$ cat src/rtl/restoring_divider.sv
// Triple-modular-redundant 16/8 unsigned restoring divider.
// Three independent lanes compute the same division; q, rem, busy, done and
// err are the bitwise 2-of-3 majority of the lane outputs, and mism flags any
// lane disagreement on those bits.
// Ports:
//   clk, rst       - clock, asynchronous active-high reset
//   start, r, b    - division request, 16-bit dividend, 8-bit divisor
//   q, rem, err    - voted quotient, remainder, error flag (held between results)
//   busy, done     - voted busy level and one-cycle result-valid pulse
//   mism           - combinational lane-disagreement flag

// Single divider lane: IDLE/RUN/DONE FSM, 3-bit counter, 9-bit partial remainder.
module restoring_divider_lane (
  input  logic        clk,
  input  logic        rst,
  input  logic        start,
  input  logic [15:0] r,
  input  logic [7:0]  b,
  output logic [7:0]  q,
  output logic [7:0]  rem,
  output logic        busy,
  output logic        done,
  output logic        err
);

  localparam int unsigned DW = 8;
  localparam int unsigned PW = DW + 1;
  localparam int unsigned CW = 3;

  typedef enum logic [1:0] {
    S_IDLE = 2'd0,
    S_RUN  = 2'd1,
    S_DONE = 2'd2
  } state_t;

  state_t          state, state_nxt;
  logic [CW-1:0]   cnt, cnt_nxt;
  logic [PW-1:0]   prem, prem_nxt;
  logic [DW-1:0]   dvd, dvd_nxt;
  logic [DW-1:0]   dvs, dvs_nxt;
  logic [DW-1:0]   qw, qw_nxt;
  logic [DW-1:0]   q_r, q_nxt;
  logic [DW-1:0]   rem_r, rem_nxt;
  logic            err_r, err_nxt;
  logic            done_r, done_nxt;
  logic            busy_r, busy_nxt;
  logic            start_err;
  logic [PW:0]     shifted;
  logic [PW:0]     diff;

  // State and datapath registers
  always_ff @(posedge clk or posedge rst) begin
    if (rst) begin
      state  <= S_IDLE;
      cnt    <= '0;
      prem   <= '0;
      dvd    <= '0;
      dvs    <= '0;
      qw     <= '0;
      q_r    <= '0;
      rem_r  <= '0;
      err_r  <= 1'b0;
      done_r <= 1'b0;
      busy_r <= 1'b0;
    end else begin
      state  <= state_nxt;
      cnt    <= cnt_nxt;
      prem   <= prem_nxt;
      dvd    <= dvd_nxt;
      dvs    <= dvs_nxt;
      qw     <= qw_nxt;
      q_r    <= q_nxt;
      rem_r  <= rem_nxt;
      err_r  <= err_nxt;
      done_r <= done_nxt;
      busy_r <= busy_nxt;
    end
  end

  // Next-state and datapath logic
  always_comb begin
    state_nxt = state;
    cnt_nxt   = cnt;
    prem_nxt  = prem;
    dvd_nxt   = dvd;
    dvs_nxt   = dvs;
    qw_nxt    = qw;
    q_nxt     = q_r;
    rem_nxt   = rem_r;
    err_nxt   = err_r;
    done_nxt  = 1'b0;

    // Quotient would not fit in 8 bits when the upper dividend byte >= divisor
    start_err = (b == '0) || (r[15:8] >= b);
    // Trial subtraction; bit PW of diff is the borrow (negative result)
    shifted   = {prem, dvd[DW-1]};
    diff      = shifted - (PW+1)'(dvs);

    case (state)
      S_IDLE: begin
        if (start) begin
          if (start_err) begin
            state_nxt = S_DONE;
            q_nxt     = 8'hFF;
            rem_nxt   = 8'h00;
            err_nxt   = 1'b1;
            done_nxt  = 1'b1;
          end else begin
            state_nxt = S_RUN;
            cnt_nxt   = CW'(DW - 1);
            prem_nxt  = {1'b0, r[15:8]};
            dvd_nxt   = r[7:0];
            dvs_nxt   = b;
            qw_nxt    = '0;
          end
        end
      end
      S_RUN: begin
        dvd_nxt = {dvd[DW-2:0], 1'b0};
        if (!diff[PW]) begin
          prem_nxt = diff[PW-1:0];
          qw_nxt   = {qw[DW-2:0], 1'b1};
        end else begin
          prem_nxt = shifted[PW-1:0];
          qw_nxt   = {qw[DW-2:0], 1'b0};
        end
        cnt_nxt = cnt - CW'(1);
        if (cnt == '0) begin
          state_nxt = S_DONE;
          q_nxt     = qw_nxt;
          rem_nxt   = prem_nxt[DW-1:0];
          err_nxt   = 1'b0;
          done_nxt  = 1'b1;
        end
      end
      S_DONE: begin
        state_nxt = S_IDLE;
      end
      default: begin
        state_nxt = S_IDLE;
      end
    endcase

    busy_nxt = (state_nxt != S_IDLE);
  end

  assign q    = q_r;
  assign rem  = rem_r;
  assign err  = err_r;
  assign done = done_r;
  assign busy = busy_r;

endmodule

// Top level: three lanes plus majority voter and mismatch detector.
module restoring_divider (
  input  logic        clk,
  input  logic        rst,
  input  logic        start,
  input  logic [15:0] r,
  input  logic [7:0]  b,
  output logic [7:0]  q,
  output logic [7:0]  rem,
  output logic        busy,
  output logic        done,
  output logic        err,
  output logic        mism
);

  localparam int unsigned VW = 19;

  logic [7:0] q0, q1, q2;
  logic [7:0] rem0, rem1, rem2;
  logic       busy0, busy1, busy2;
  logic       done0, done1, done2;
  logic       err0, err1, err2;
  logic [VW-1:0] v0, v1, v2, voted;

  (* keep = "true", dont_touch = "true" *)
  restoring_divider_lane u_lane0 (
    .clk(clk), .rst(rst), .start(start), .r(r), .b(b),
    .q(q0), .rem(rem0), .busy(busy0), .done(done0), .err(err0)
  );

  (* keep = "true", dont_touch = "true" *)
  restoring_divider_lane u_lane1 (
    .clk(clk), .rst(rst), .start(start), .r(r), .b(b),
    .q(q1), .rem(rem1), .busy(busy1), .done(done1), .err(err1)
  );

  (* keep = "true", dont_touch = "true" *)
  restoring_divider_lane u_lane2 (
    .clk(clk), .rst(rst), .start(start), .r(r), .b(b),
    .q(q2), .rem(rem2), .busy(busy2), .done(done2), .err(err2)
  );

  // Bitwise 2-of-3 vote over all lane outputs packed side by side
  assign v0    = {q0, rem0, busy0, done0, err0};
  assign v1    = {q1, rem1, busy1, done1, err1};
  assign v2    = {q2, rem2, busy2, done2, err2};
  assign voted = (v0 & v1) | (v0 & v2) | (v1 & v2);

  assign {q, rem, busy, done, err} = voted;
  assign mism = |((v0 ^ v1) | (v0 ^ v2));

endmodule

$ cat config.mk
export PLATFORM = ihp-sg13g2
export DESIGN_NAME = restoring_divider
export DESIGN_NICKNAME = d
export VERILOG_FILES = /design/src/rtl/restoring_divider.sv
export SDC_FILE = /design/constraint.sdc
export NUM_CORES = 1
export LEC_CHECK = 0
export BUFFER_PORTS_ARGS = -buffer_cell sg13g2_buf_2
export CAP_MARGIN = 40
export CORE_MARGIN = 18
export CORE_UTILIZATION = 60
export CTS_CLUSTER_SIZE = 4
export DETAILED_ROUTE_END_ITERATION = 6
export PLACE_DENSITY = 0.9
export SLEW_MARGIN = 20
export SYNTH_ARGS = -nofsm -noshare
export SYNTH_HDL_FRONTEND = slang
export SYNTH_SLANG_ARGS = --single-unit
$ cat constraint.sdc
create_clock -name clk -period 2 [get_ports clk]
set_input_delay 0.2 -clock clk [delete_from_list [all_inputs] [get_ports clk]]
set_output_delay 0.2 -clock clk [all_outputs]
set_load 0.05 [all_outputs]
==> qor.yml, run 1 <==
worst_setup_path:
  crit_chain: "nand2b_2, a221oi_1, a21o_2, a21o_2, a21o_1, nand3_1, nand3b_1, xor2_1, a221oi_1"
  reg2reg_depth: 9
  cp.arrival_ps: 2070
  max_stage_delay_ps: 260
  cp_num_cells: 9
  rrSetupSlack_ps: 140
  critPathSlowestCell: "nand3_1"
  crit_path_start_kind: "flop"
  worstReg2RegStart: "u_lane1/prem[0]"
  critical_path_class: "flop to flop"
  critPathCaptureType: "flop"
  critPathBufInv: 0
  crit_start: "u_lane1/prem[0]"
  critPathMaxFanout: 5
  path_delay_family: "compound AO/OA/AOI/OAI gates"
  worstPathRequired_ps: 2220
pwr:
  powerDensity_nw_per_um2: 835
  irDropWorstVdd_v: 0.00724
  power.leakage_nw: 714
floorplanning:
  n_tap_cell: 0
  core_um2: 29100
  start_util: 0.607
  die_height_um: 208
  ios: 47
  fp.dieW_um: 208
  row_count: 45
  die_area_um2: 43100
clocking:
  postCtsSetupBuffers: 0
  cts_tree: "built"
  cts.sinks: 165
  clk_pin_slew_ps: 30
  cts_max_level: 5
  numCtsBuffers: 49
  cts_resized: 0
  cts_root_buf: "buf_8"
  ctsHoldBuffers: 0
  worstSkewPairLatency_ps: 370
  cts_buffer_depth: 3
synthesis:
  yosys.area.top_type: "dfrbpq_1"
  synth_nets: 1162
  ys_types: 39
  ys_ff_latch: 165
  ys_seq_area_frac: 0.458
  syn_area_per_cell_um2: 15.6
  synthTopCellsByArea: "dfrbpq_1 46%, mux2_1 7.8%, o21ai_1 5.8%"
  synth_top_area_frac: 0.458
  synth_compound_area_frac: 0.152
  synth_comb_area_leader: "simple AND/OR/NAND/NOR gates"
  synth_ff_type: "dfrbpq_1"
  synthMuxAreaShare: 0.0804
  synthesis.instances: 1135
  synth-warning-count: 4
  syn_area_um2: 17700
  synthSimpleGateAreaFrac: 0.226
  synthXorXnorAreaFrac: 0.0296
timing:
  tightest_slew_ps: 392
  tns_ps: 0
  timing.final.crit_share: 0.928
  timing.final.setup_violations: 0
  clock_skew_ps: 8.47
  period_needed_ps: 1860
  grt_setup_unrepaired: "false"
  fmax_mhz: 539
  drv_fanout: 1
  final_hold_viol_count: 0
  slew_headroom: 0.844
  drv_slew: 0
global_routing:
  first_global_vias: 8672
  grt_start_max_net_pins: 17
  grt_overflow_total: 0
  antenna_found_initial: 0
  grt_pass1_wl_um: 57300
  track_usage: 0.114
detailed_routing:
  wire_per_inst_um: 28.0
  drtAntennaViolNets: 0
  num_vias: 9068
  first_pass_iters: 5
  wl_um: 36300
  drt_first_iter_violations: 667
  drcViolationCount: 0
  vias_per_cell: 6.99
cells_and_area:
  design_area_um2: 20000
  nets: 1322
  regArea_um2: 8080
  final_cell_mix: "165 x dfrbpq_1, 113 x nor2_1, 112 x o21ai_1"
  drive_gt1_frac: 0.0940
  antenna_cells: 0
  fillers: 1299
  area_delta_synth_final_pct: 13.1
  stdcell_count: 1298
  multi_input_comb_area_um2: 8610
  final_common_cell: "dfrbpq_1"
placement:
  hpwlAfterDp_um: 27200
  routabilityCongestion: 0.504
  port_buffers: 46
  placed_area_um2: 18400
  dp_cells: 1244
status:
  status: "complete, but fails checks"
  violations: "fanout limit"
hold_path:
  min_path_cells: 3
  hold_start: "r[0]"
  holdCritPathClass: "input pin to flop"
run:
  maxCapViolations: 0
## layout make-up
cell class / count / share of cell area
clock buffer: 49 / 0.0753
clock inverter: 5 / 0.00136
inverter: 88 / 0.0242
multi-input combinational: 833 / 0.431
sequential: 165 / 0.405
timing repair buffer: 158 / 0.0632
## report_power, final
group          switching (mW)  internal [mW]  total (mW)
Combinational            3.35           2.59        5.94
Clock                    1.08           2.38        3.46
Sequential              0.948           6.33        7.27
Total                    5.38           11.3        16.7
## sequential cells by signal, indices dropped and copies added (netlist names), 8 cells and up
signal and cells:
u_lane0/dvd 8, u_lane0/dvs 8, u_lane0/prem 9, u_lane0/q 8
u_lane0/rem 8, u_lane1/dvd 8, u_lane1/dvs 8, u_lane1/prem 9
u_lane1/q 8, u_lane1/rem 8, u_lane2/dvd 8, u_lane2/dvs 8
u_lane2/prem 9, u_lane2/q 8, u_lane2/rem 8
## stage by stage
stage | setup WS [ps] | utilization | power [mW] | hold slack (ps)
6_report | 145 | 0.687 | 16.7 | 50.8
5_1_grt | 6.78 | 0.687 | 17.5 | 27.2
4_1_cts | 191 | 0.687 | 16.5 | 33.0
3_5_place_dp | 118 | 0.634 | 13.0 | 281
3_3_place_gp | 194 | 0.634 | 12.7 | 270
2_1_floorplan | 385 | - | 11.5 | 260
## worst paths after layout
check / endpoint
max in group asynchronous: u_lane2/dvs[7]
min reg2reg: u_lane0/dvd[4]
max reg2reg: u_lane1/prem[4]
max: u_lane1/prem[4]
min in group asynchronous: u_lane2/q[6]
min: u_lane0/dvd[0]
## tightest hold or removal path, delay by kind of cell
kind / cells / cell delay (ps)
buf+inv: 1 / 70
compound gates: 1 / 60
simple gates: 1 / 40
## cells by family (layout without fill, tap and decap cells)
family | after synthesis | count (layout)
buffers and inverters | 137 | 300
XOR/XNOR | 36 | 36
flip-flops | 165 | 165
AND/OR/NAND/NOR | 452 | 452
AO/OA/AOI/OAI | 267 | 267
multiplexers | 78 | 78
## synth_stat cells (17+ instances only)
cell	number
dfrbpq_1	165
nor2_1	113
o21ai_1	112
inv_1	86
nand2_1	78
a21oi_1	77
mux2_1	76
nand3_1	56
nand2b_1	47
nor2b_1	44
a22oi_1	40
buf_1	33
xnor2_1	24
or3_1	22
a221oi_1	21
nor3_1	20
nand4_1	17
## layer usage
metal | up-vias | wire length [µm] | track usage
Metal1 | 4392 | - | -
Metal2 | 4225 | 18700 | 0.290
Metal3 | 449 | 14900 | 0.170
Metal4 | 2 | 2650 | 0.00973
Metal5 | - | 47 | 0
(Power assumes the default switching activity.)
==> inputs of run 2 (changes only) <==
clock period = 2.2 ns   (was 2 ns; I/O delays follow)
==> run 2 against run 1 <==
Effect of this change:
- the flow still finishes with violations (fanout limit)
- design area fell by 0.48%
- via count shrank 1.1%
- maximum frequency shrank 8.7%
- largest cell class unchanged
==> qor.yml, run 2 (synthesis results as in run 1) <==
global_routing:
  antenna_found_initial: 0  # unchanged
  track_usage: 0.112  # -0.00244
  first_global_vias: 8567  # -1.2%
  grt_overflow_total: 0  # unchanged
  grt_start_max_net_pins: 17  # unchanged
  grt_pass1_wl_um: 56300  # -1.8%
timing:
  tns_ps: 0  # unchanged
  drv_fanout: 1  # unchanged
  drv_slew: 0  # unchanged
  grt_setup_unrepaired: "false"
  fmax_mhz: 492  # -8.7%
  slew_headroom: 0.809  # -0.0349
  period_needed_ps: 2030  # +176 ps
  timing.final.setup_violations: 0  # unchanged
  timing.final.crit_share: 0.923  # -0.00445
  clock_skew_ps: 8.28  # -0.193 ps
  holdWs_ps: 58.6  # +7.87 ps
  fin_ws_ps: 169  # +24.3 ps
  final_hold_viol_count: 0  # unchanged
  tightest_slew_ps: 480  # +87.5 ps
worst_setup_path:
  critPathBufInv: 1  # +1
  crit_path_frequent_cell: "nand4_1"
  worstPathRequired_ps: 2430  # +210 ps
  path_delay_family: "simple AND/OR/NAND/NOR gates"
  rrSetupSlack_ps: 170  # +20 ps
  critical_path_class: "flop to flop"
  crit_path_start_kind: "flop"
  critPathSlowestCell: "nand4_1"
  cp.arrival_ps: 2260  # +190 ps
  max_stage_delay_ps: 320  # +60 ps
  critPathCaptureType: "flop"
  critPathMaxFanout: 7  # +2
  crit_chain: "nor2b_1, a221oi_1, nand4_1, nand4_1, nand4_1, buf_1, nor2_1, xnor2_1, a21oi_1"
floorplanning:
  core_um2: 29100  # unchanged
  n_tap_cell: 0  # unchanged
  ios: 47  # unchanged
  die_area_um2: 43100  # unchanged
  fp.dieW_um: 208  # unchanged
  start_util: 0.607  # unchanged
  row_count: 45  # unchanged
  die_height_um: 208  # unchanged
status:
  status: "complete, but fails checks"
  violations: "fanout limit"
clocking:
  cts_root_buf: "buf_8"
  postCtsSetupBuffers: 0  # unchanged
  cts_buffer_depth: 3  # unchanged
  cts_tree: "built"
  numCtsBuffers: 49  # unchanged
  cts_resized: 0  # unchanged
  worstSkewPairLatency_ps: 370  # about the same
  cts.sinks: 165  # unchanged
  ctsHoldBuffers: 0  # unchanged
  cts_max_level: 5  # unchanged
  clk_pin_slew_ps: 30  # about the same
detailed_routing:
  drt_first_iter_violations: 762  # +14%
  vias_per_cell: 6.97  # -0.26%
  drcViolationCount: 0  # unchanged
  drtAntennaViolNets: 0  # unchanged
  num_vias: 8968  # -1.1%
  wl_um: 35600  # -2.0%
  first_pass_iters: 5  # unchanged
  wire_per_inst_um: 27.7  # -1.1%
cells_and_area:
  final_common_cell: "dfrbpq_1"
  area_delta_synth_final_pct: 12.5
  drive_gt1_frac: 0.0886  # -0.00541
  final_cell_mix: "165 x dfrbpq_1, 113 x nor2_1, 112 x o21ai_1"
  nets: 1311  # -0.83%
  fillers: 1311  # +0.92%
  antenna_cells: 0  # unchanged
  design_area_um2: 19900  # -0.48%
  reg_top3: "u_lane0/prem: 9 flops, u_lane1/prem: 9 flops, u_lane2/prem: 9 flops"
pwr:
  irDropWorstVdd_v: 0.0130  # +80%
  powerDensity_nw_per_um2: 758  # -9.2%
  power.leakage_nw: 719  # +0.65%
placement:
  routabilityCongestion: 0.504  # about the same
  placed_area_um2: 18300  # -0.52%
  hpwlAfterDp_um: 26900  # -1.3%
  pre_cts_ws_ps: 217  # +98.9 ps
  port_buffers: 46  # unchanged
hold_path:
  holdCritPathClass: "input pin to flop"
run:
  maxCapViolations: 0  # unchanged
[run 2: layout make-up]
class / instances / area [µm²] / area share
clock inverters: 5 / 27.2 / 0.00137
multi-input cells: 833 / 8610 / 0.433
repair buffers: 147 / 1170 / 0.0587
clock buffers: 49 / 1500 / 0.0757
inverters: 88 / 483 / 0.0243
flip-flops and latches: 165 / 8080 / 0.407
[run 2: report_power, final]
| part | internal [mW] | switching, mW |
|---|---|---|
| Sequential | 5.75 | 0.858 |
| Clock | 2.16 | 0.987 |
| Combinational | 2.32 | 2.99 |
[run 2: through the flow]
step                total power, mW  utilization  cells
CTS                            15.0        0.684   1287
global placement               11.5        0.631   1233
detailed placement             11.8        0.631   1233
global route                   15.8        0.684   1287
floorplan                      10.4            -   1135
finish                         15.1        0.684   1287
[run 2: path summary, 6_finish.rpt]
kind / startpoint / to / cells after the start
max: u_lane0/dvs[1] / u_lane0/prem[2] / 9
min: r[0] / u_lane0/dvd[0] / 3
max reg2reg: u_lane0/dvs[1] / u_lane0/prem[2] / 9
min reg2reg: u_lane0/dvd[0] / u_lane0/dvd[1] / 2
max in group asynchronous: rst / u_lane1/rem[1] / 4
min in group asynchronous: rst / u_lane2/busy / 2
[run 2: worst min-delay path: stages]
cell	delay (ps)
buf_2	70
nand2b_1	40
a21oi_1	50
[run 2: layer usage]
metal,global-route usage,vias up,wire [µm]
Metal1,-,4377,-
Metal2,0.289,4151,18200
Metal3,0.162,429,14500
Metal4,0.00869,11,2630
Metal5,0.00165,-,201
==> inputs of run 3 (changes only) <==
BUFFER_PORTS_ARGS = not set   (was -buffer_cell sg13g2_buf_2)
DONT_BUFFER_PORTS = 1   (was not set)
PLACE_DENSITY = 0.88   (was 0.9)
==> run 3 against run 2 <==
Effect of this change:
- the run still ends with fanout limit unresolved
- clock power hardly changed
- sequential share of layout area is 0.57 points higher
- design area is 1.4% lower
- critical path type unchanged
- setup slack better by 68 ps
- utilization is 0.94 points lower
==> qor.yml, run 3 (synthesis results as in run 1) <==
status:
  violations: "fanout limit"
  status: "complete, but fails checks"
clocking:
  postCtsSetupBuffers: 0  # unchanged
  cts_buffer_depth: 3  # unchanged
  worstSkewPairLatency_ps: 370  # about the same
  clk_pin_slew_ps: 30  # about the same
  cts_root_buf: "buf_8"
  cts_max_level: 5  # unchanged
  cts_tree: "built"
  cts.sinks: 165  # unchanged
  numCtsBuffers: 49  # unchanged
timing:
  drv_fanout: 1  # unchanged
  slew_headroom: 0.792  # -0.0171
  final_hold_viol_count: 0  # unchanged
  grt_setup_unrepaired: "false"
  tightest_slew_ps: 523  # +42.9 ps
  period_needed_ps: 1960  # -67.9 ps
  clock_skew_ps: 10.0  # +1.74 ps
  tns_ps: 0  # unchanged
  timing.final.setup_violations: 0  # unchanged
  drv_slew: 0  # unchanged
  fmax_mhz: 509  # +3.5%
  timing.final.crit_share: 0.892  # -0.0309
  fin_ws_ps: 237  # +67.9 ps
detailed_routing:
  dr_wl_metal4_um: 3630  # +38%
  drt_first_iter_violations: 880  # +15%
  num_vias: 9000  # +0.36%
  metal2_length_um: 18700  # +2.7%
  wl_um: 37700  # +6.0%
  drcViolationCount: 0  # unchanged
  drtAntennaViolNets: 0  # unchanged
  first_pass_iters: 6  # +1
  routed.top_layer: "Metal5"
  vias_per_cell: 7.24  # +3.9%
  wl_metal3_um: 15200  # +4.6%
  wire_per_inst_um: 30.4  # +9.8%
floorplanning:
  fp.dieW_um: 208  # unchanged
  n_tap_cell: 0  # unchanged
  row_count: 45  # unchanged
  ios: 47  # unchanged
  core_um2: 29100  # unchanged
  die_height_um: 208  # unchanged
  die_area_um2: 43100  # unchanged
  start_util: 0.607  # unchanged
run:
  maxCapViolations: 0  # unchanged
hold_path:
  holdCritPathClass: "input pin to flop"
cells_and_area:
  final_cell_mix: "165 x dfrbpq_1, 113 x nor2_1, 112 x o21ai_1"
  final_common_cell: "dfrbpq_1"
  reg_top3: "u_lane0/prem: 9 flops, u_lane1/prem: 9 flops, u_lane2/prem: 9 flops"
  antenna_cells: 0  # unchanged
  regArea_um2: 8080  # unchanged
  fillers: 1310  # -0.076%
  multi_input_comb_area_um2: 8610  # unchanged
  area_delta_synth_final_pct: 11.0
  drive_gt1_frac: 0.0579  # -0.0307
  nets: 1267  # -3.4%
pwr:
  irDropWorstVdd_v: 0.0113  # -13%
  powerDensity_nw_per_um2: 767  # +1.1%
  power.leakage_nw: 735  # +2.2%
placement:
  pre_cts_ws_ps: 262  # +44.9 ps
  hpwlAfterDp_um: 26900  # +0.33%
  port_buffers: 0  # -100%
  routabilityCongestion: 0.503  # -0.16%
worst_setup_path:
  crit_path_frequent_cell: "nand4_1"
  cp.arrival_ps: 2200  # -60 ps
  crit_chain: "nor2b_1, a221oi_1, nand4_1, nand4_1, nand4_1, buf_1, nand3b_1, xor2_1, o21ai_1"
  worstPathRequired_ps: 2430  # about the same
  crit_path_start_kind: "flop"
  critPathMaxFanout: 7  # unchanged
  critPathBufInv: 1  # unchanged
  critPathCaptureType: "flop"
  max_stage_delay_ps: 280  # -40 ps
  critPathSlowestCell: "nand4_1"
  critical_path_class: "flop to flop"
  path_delay_family: "simple AND/OR/NAND/NOR gates"
global_routing:
  grt_pass1_wl_um: 58200  # +3.4%
  grt_start_max_net_pins: 17  # unchanged
  track_usage: 0.118  # +0.00612
  first_global_vias: 8376  # -2.2%
  grt_overflow_total: 0  # unchanged
  antenna_found_initial: 0  # unchanged
==> run 3: cell types whose count changed in the layout (fill, tap and decap cells not counted) <==
cell,before,now
buf_8,34,33
buf_1,100,83
buf_2,46,5
dlygate4sd3_1,0,15
==> run 3: where the power goes <==
part | total, mW | internal [mW] | switching, mW
registers | 6.62 | 5.75 | 0.870
clock network | 3.17 | 2.16 | 1.01
logic | 5.24 | 2.27 | 2.96
total | 15.0 | 10.2 | 4.84
==> run 3: what timing repair did <==
item,4_1_cts,5_1_grt
hold buffers,14,1
endpoints found under the hold margin,26,1
gates resized for setup,0,0
==> run 3: layer usage <==
metal | track usage | vias to the layer above
Metal4 | 0.0196 | 27
Metal5 | 0 | -
Metal3 | 0.168 | 526
Metal2 | 0.300 | 4160
Metal1 | - | 4287
==> run 3: path summary, 6_finish.rpt <==
| kind | startpoint | endpoint | slack [ps] | depth (start not counted) |
|---|---|---|---|---|
| worst max-delay path | u_lane0/dvs[1] | u_lane0/rem[5] | 240 | 9 |
| worst min-delay path | r[10] | u_lane1/prem[2] | 20 | 2 |
| worst max register to register | u_lane0/dvs[1] | u_lane0/rem[5] | 240 | 9 |
| worst min register to register | u_lane2/qw[6] | u_lane2/q[7] | 280 | 2 |
| max in group asynchronous | rst | u_lane2/dvd[0] | 1460 | 4 |
| min in group asynchronous | rst | u_lane2/q[0] | 60 | 1 |
==> run 3: cell type report <==
type | count | area share
clock inverter | 5 | 0.00139
multi-input combinational | 833 | 0.439
sequential | 165 | 0.413
clock buffer | 49 | 0.0768
inverter | 88 | 0.0246
timing repair buffer | 103 | 0.0456
==> run 3: worst reg2reg max path, delay by kind of cell (launching register included) <==
family	cells	stage delay, ps
AO/OA/AOI/OAI	2	340
XOR/XNOR	1	140
buffers and inverters	1	190
flip-flops	1	230
AND/OR/NAND/NOR	5	920
==> run 3: per-stage QoR <==
step / util / cell area [µm²] / cells / hold slack (ps) / power, mW
2_1_floorplan: - / 17700 / 1135 / 260 / 10.4
3_3_place_gp: 0.613 / 17800 / 1174 / 269 / 11.4
3_5_place_dp: 0.613 / 17800 / 1174 / 272 / 11.7
4_1_cts: 0.674 / 19600 / 1242 / 5.18 / 14.9
5_1_grt: 0.674 / 19600 / 1243 / 1.72 / 15.7
6_report: 0.674 / 19600 / 1243 / 21.2 / 15.0
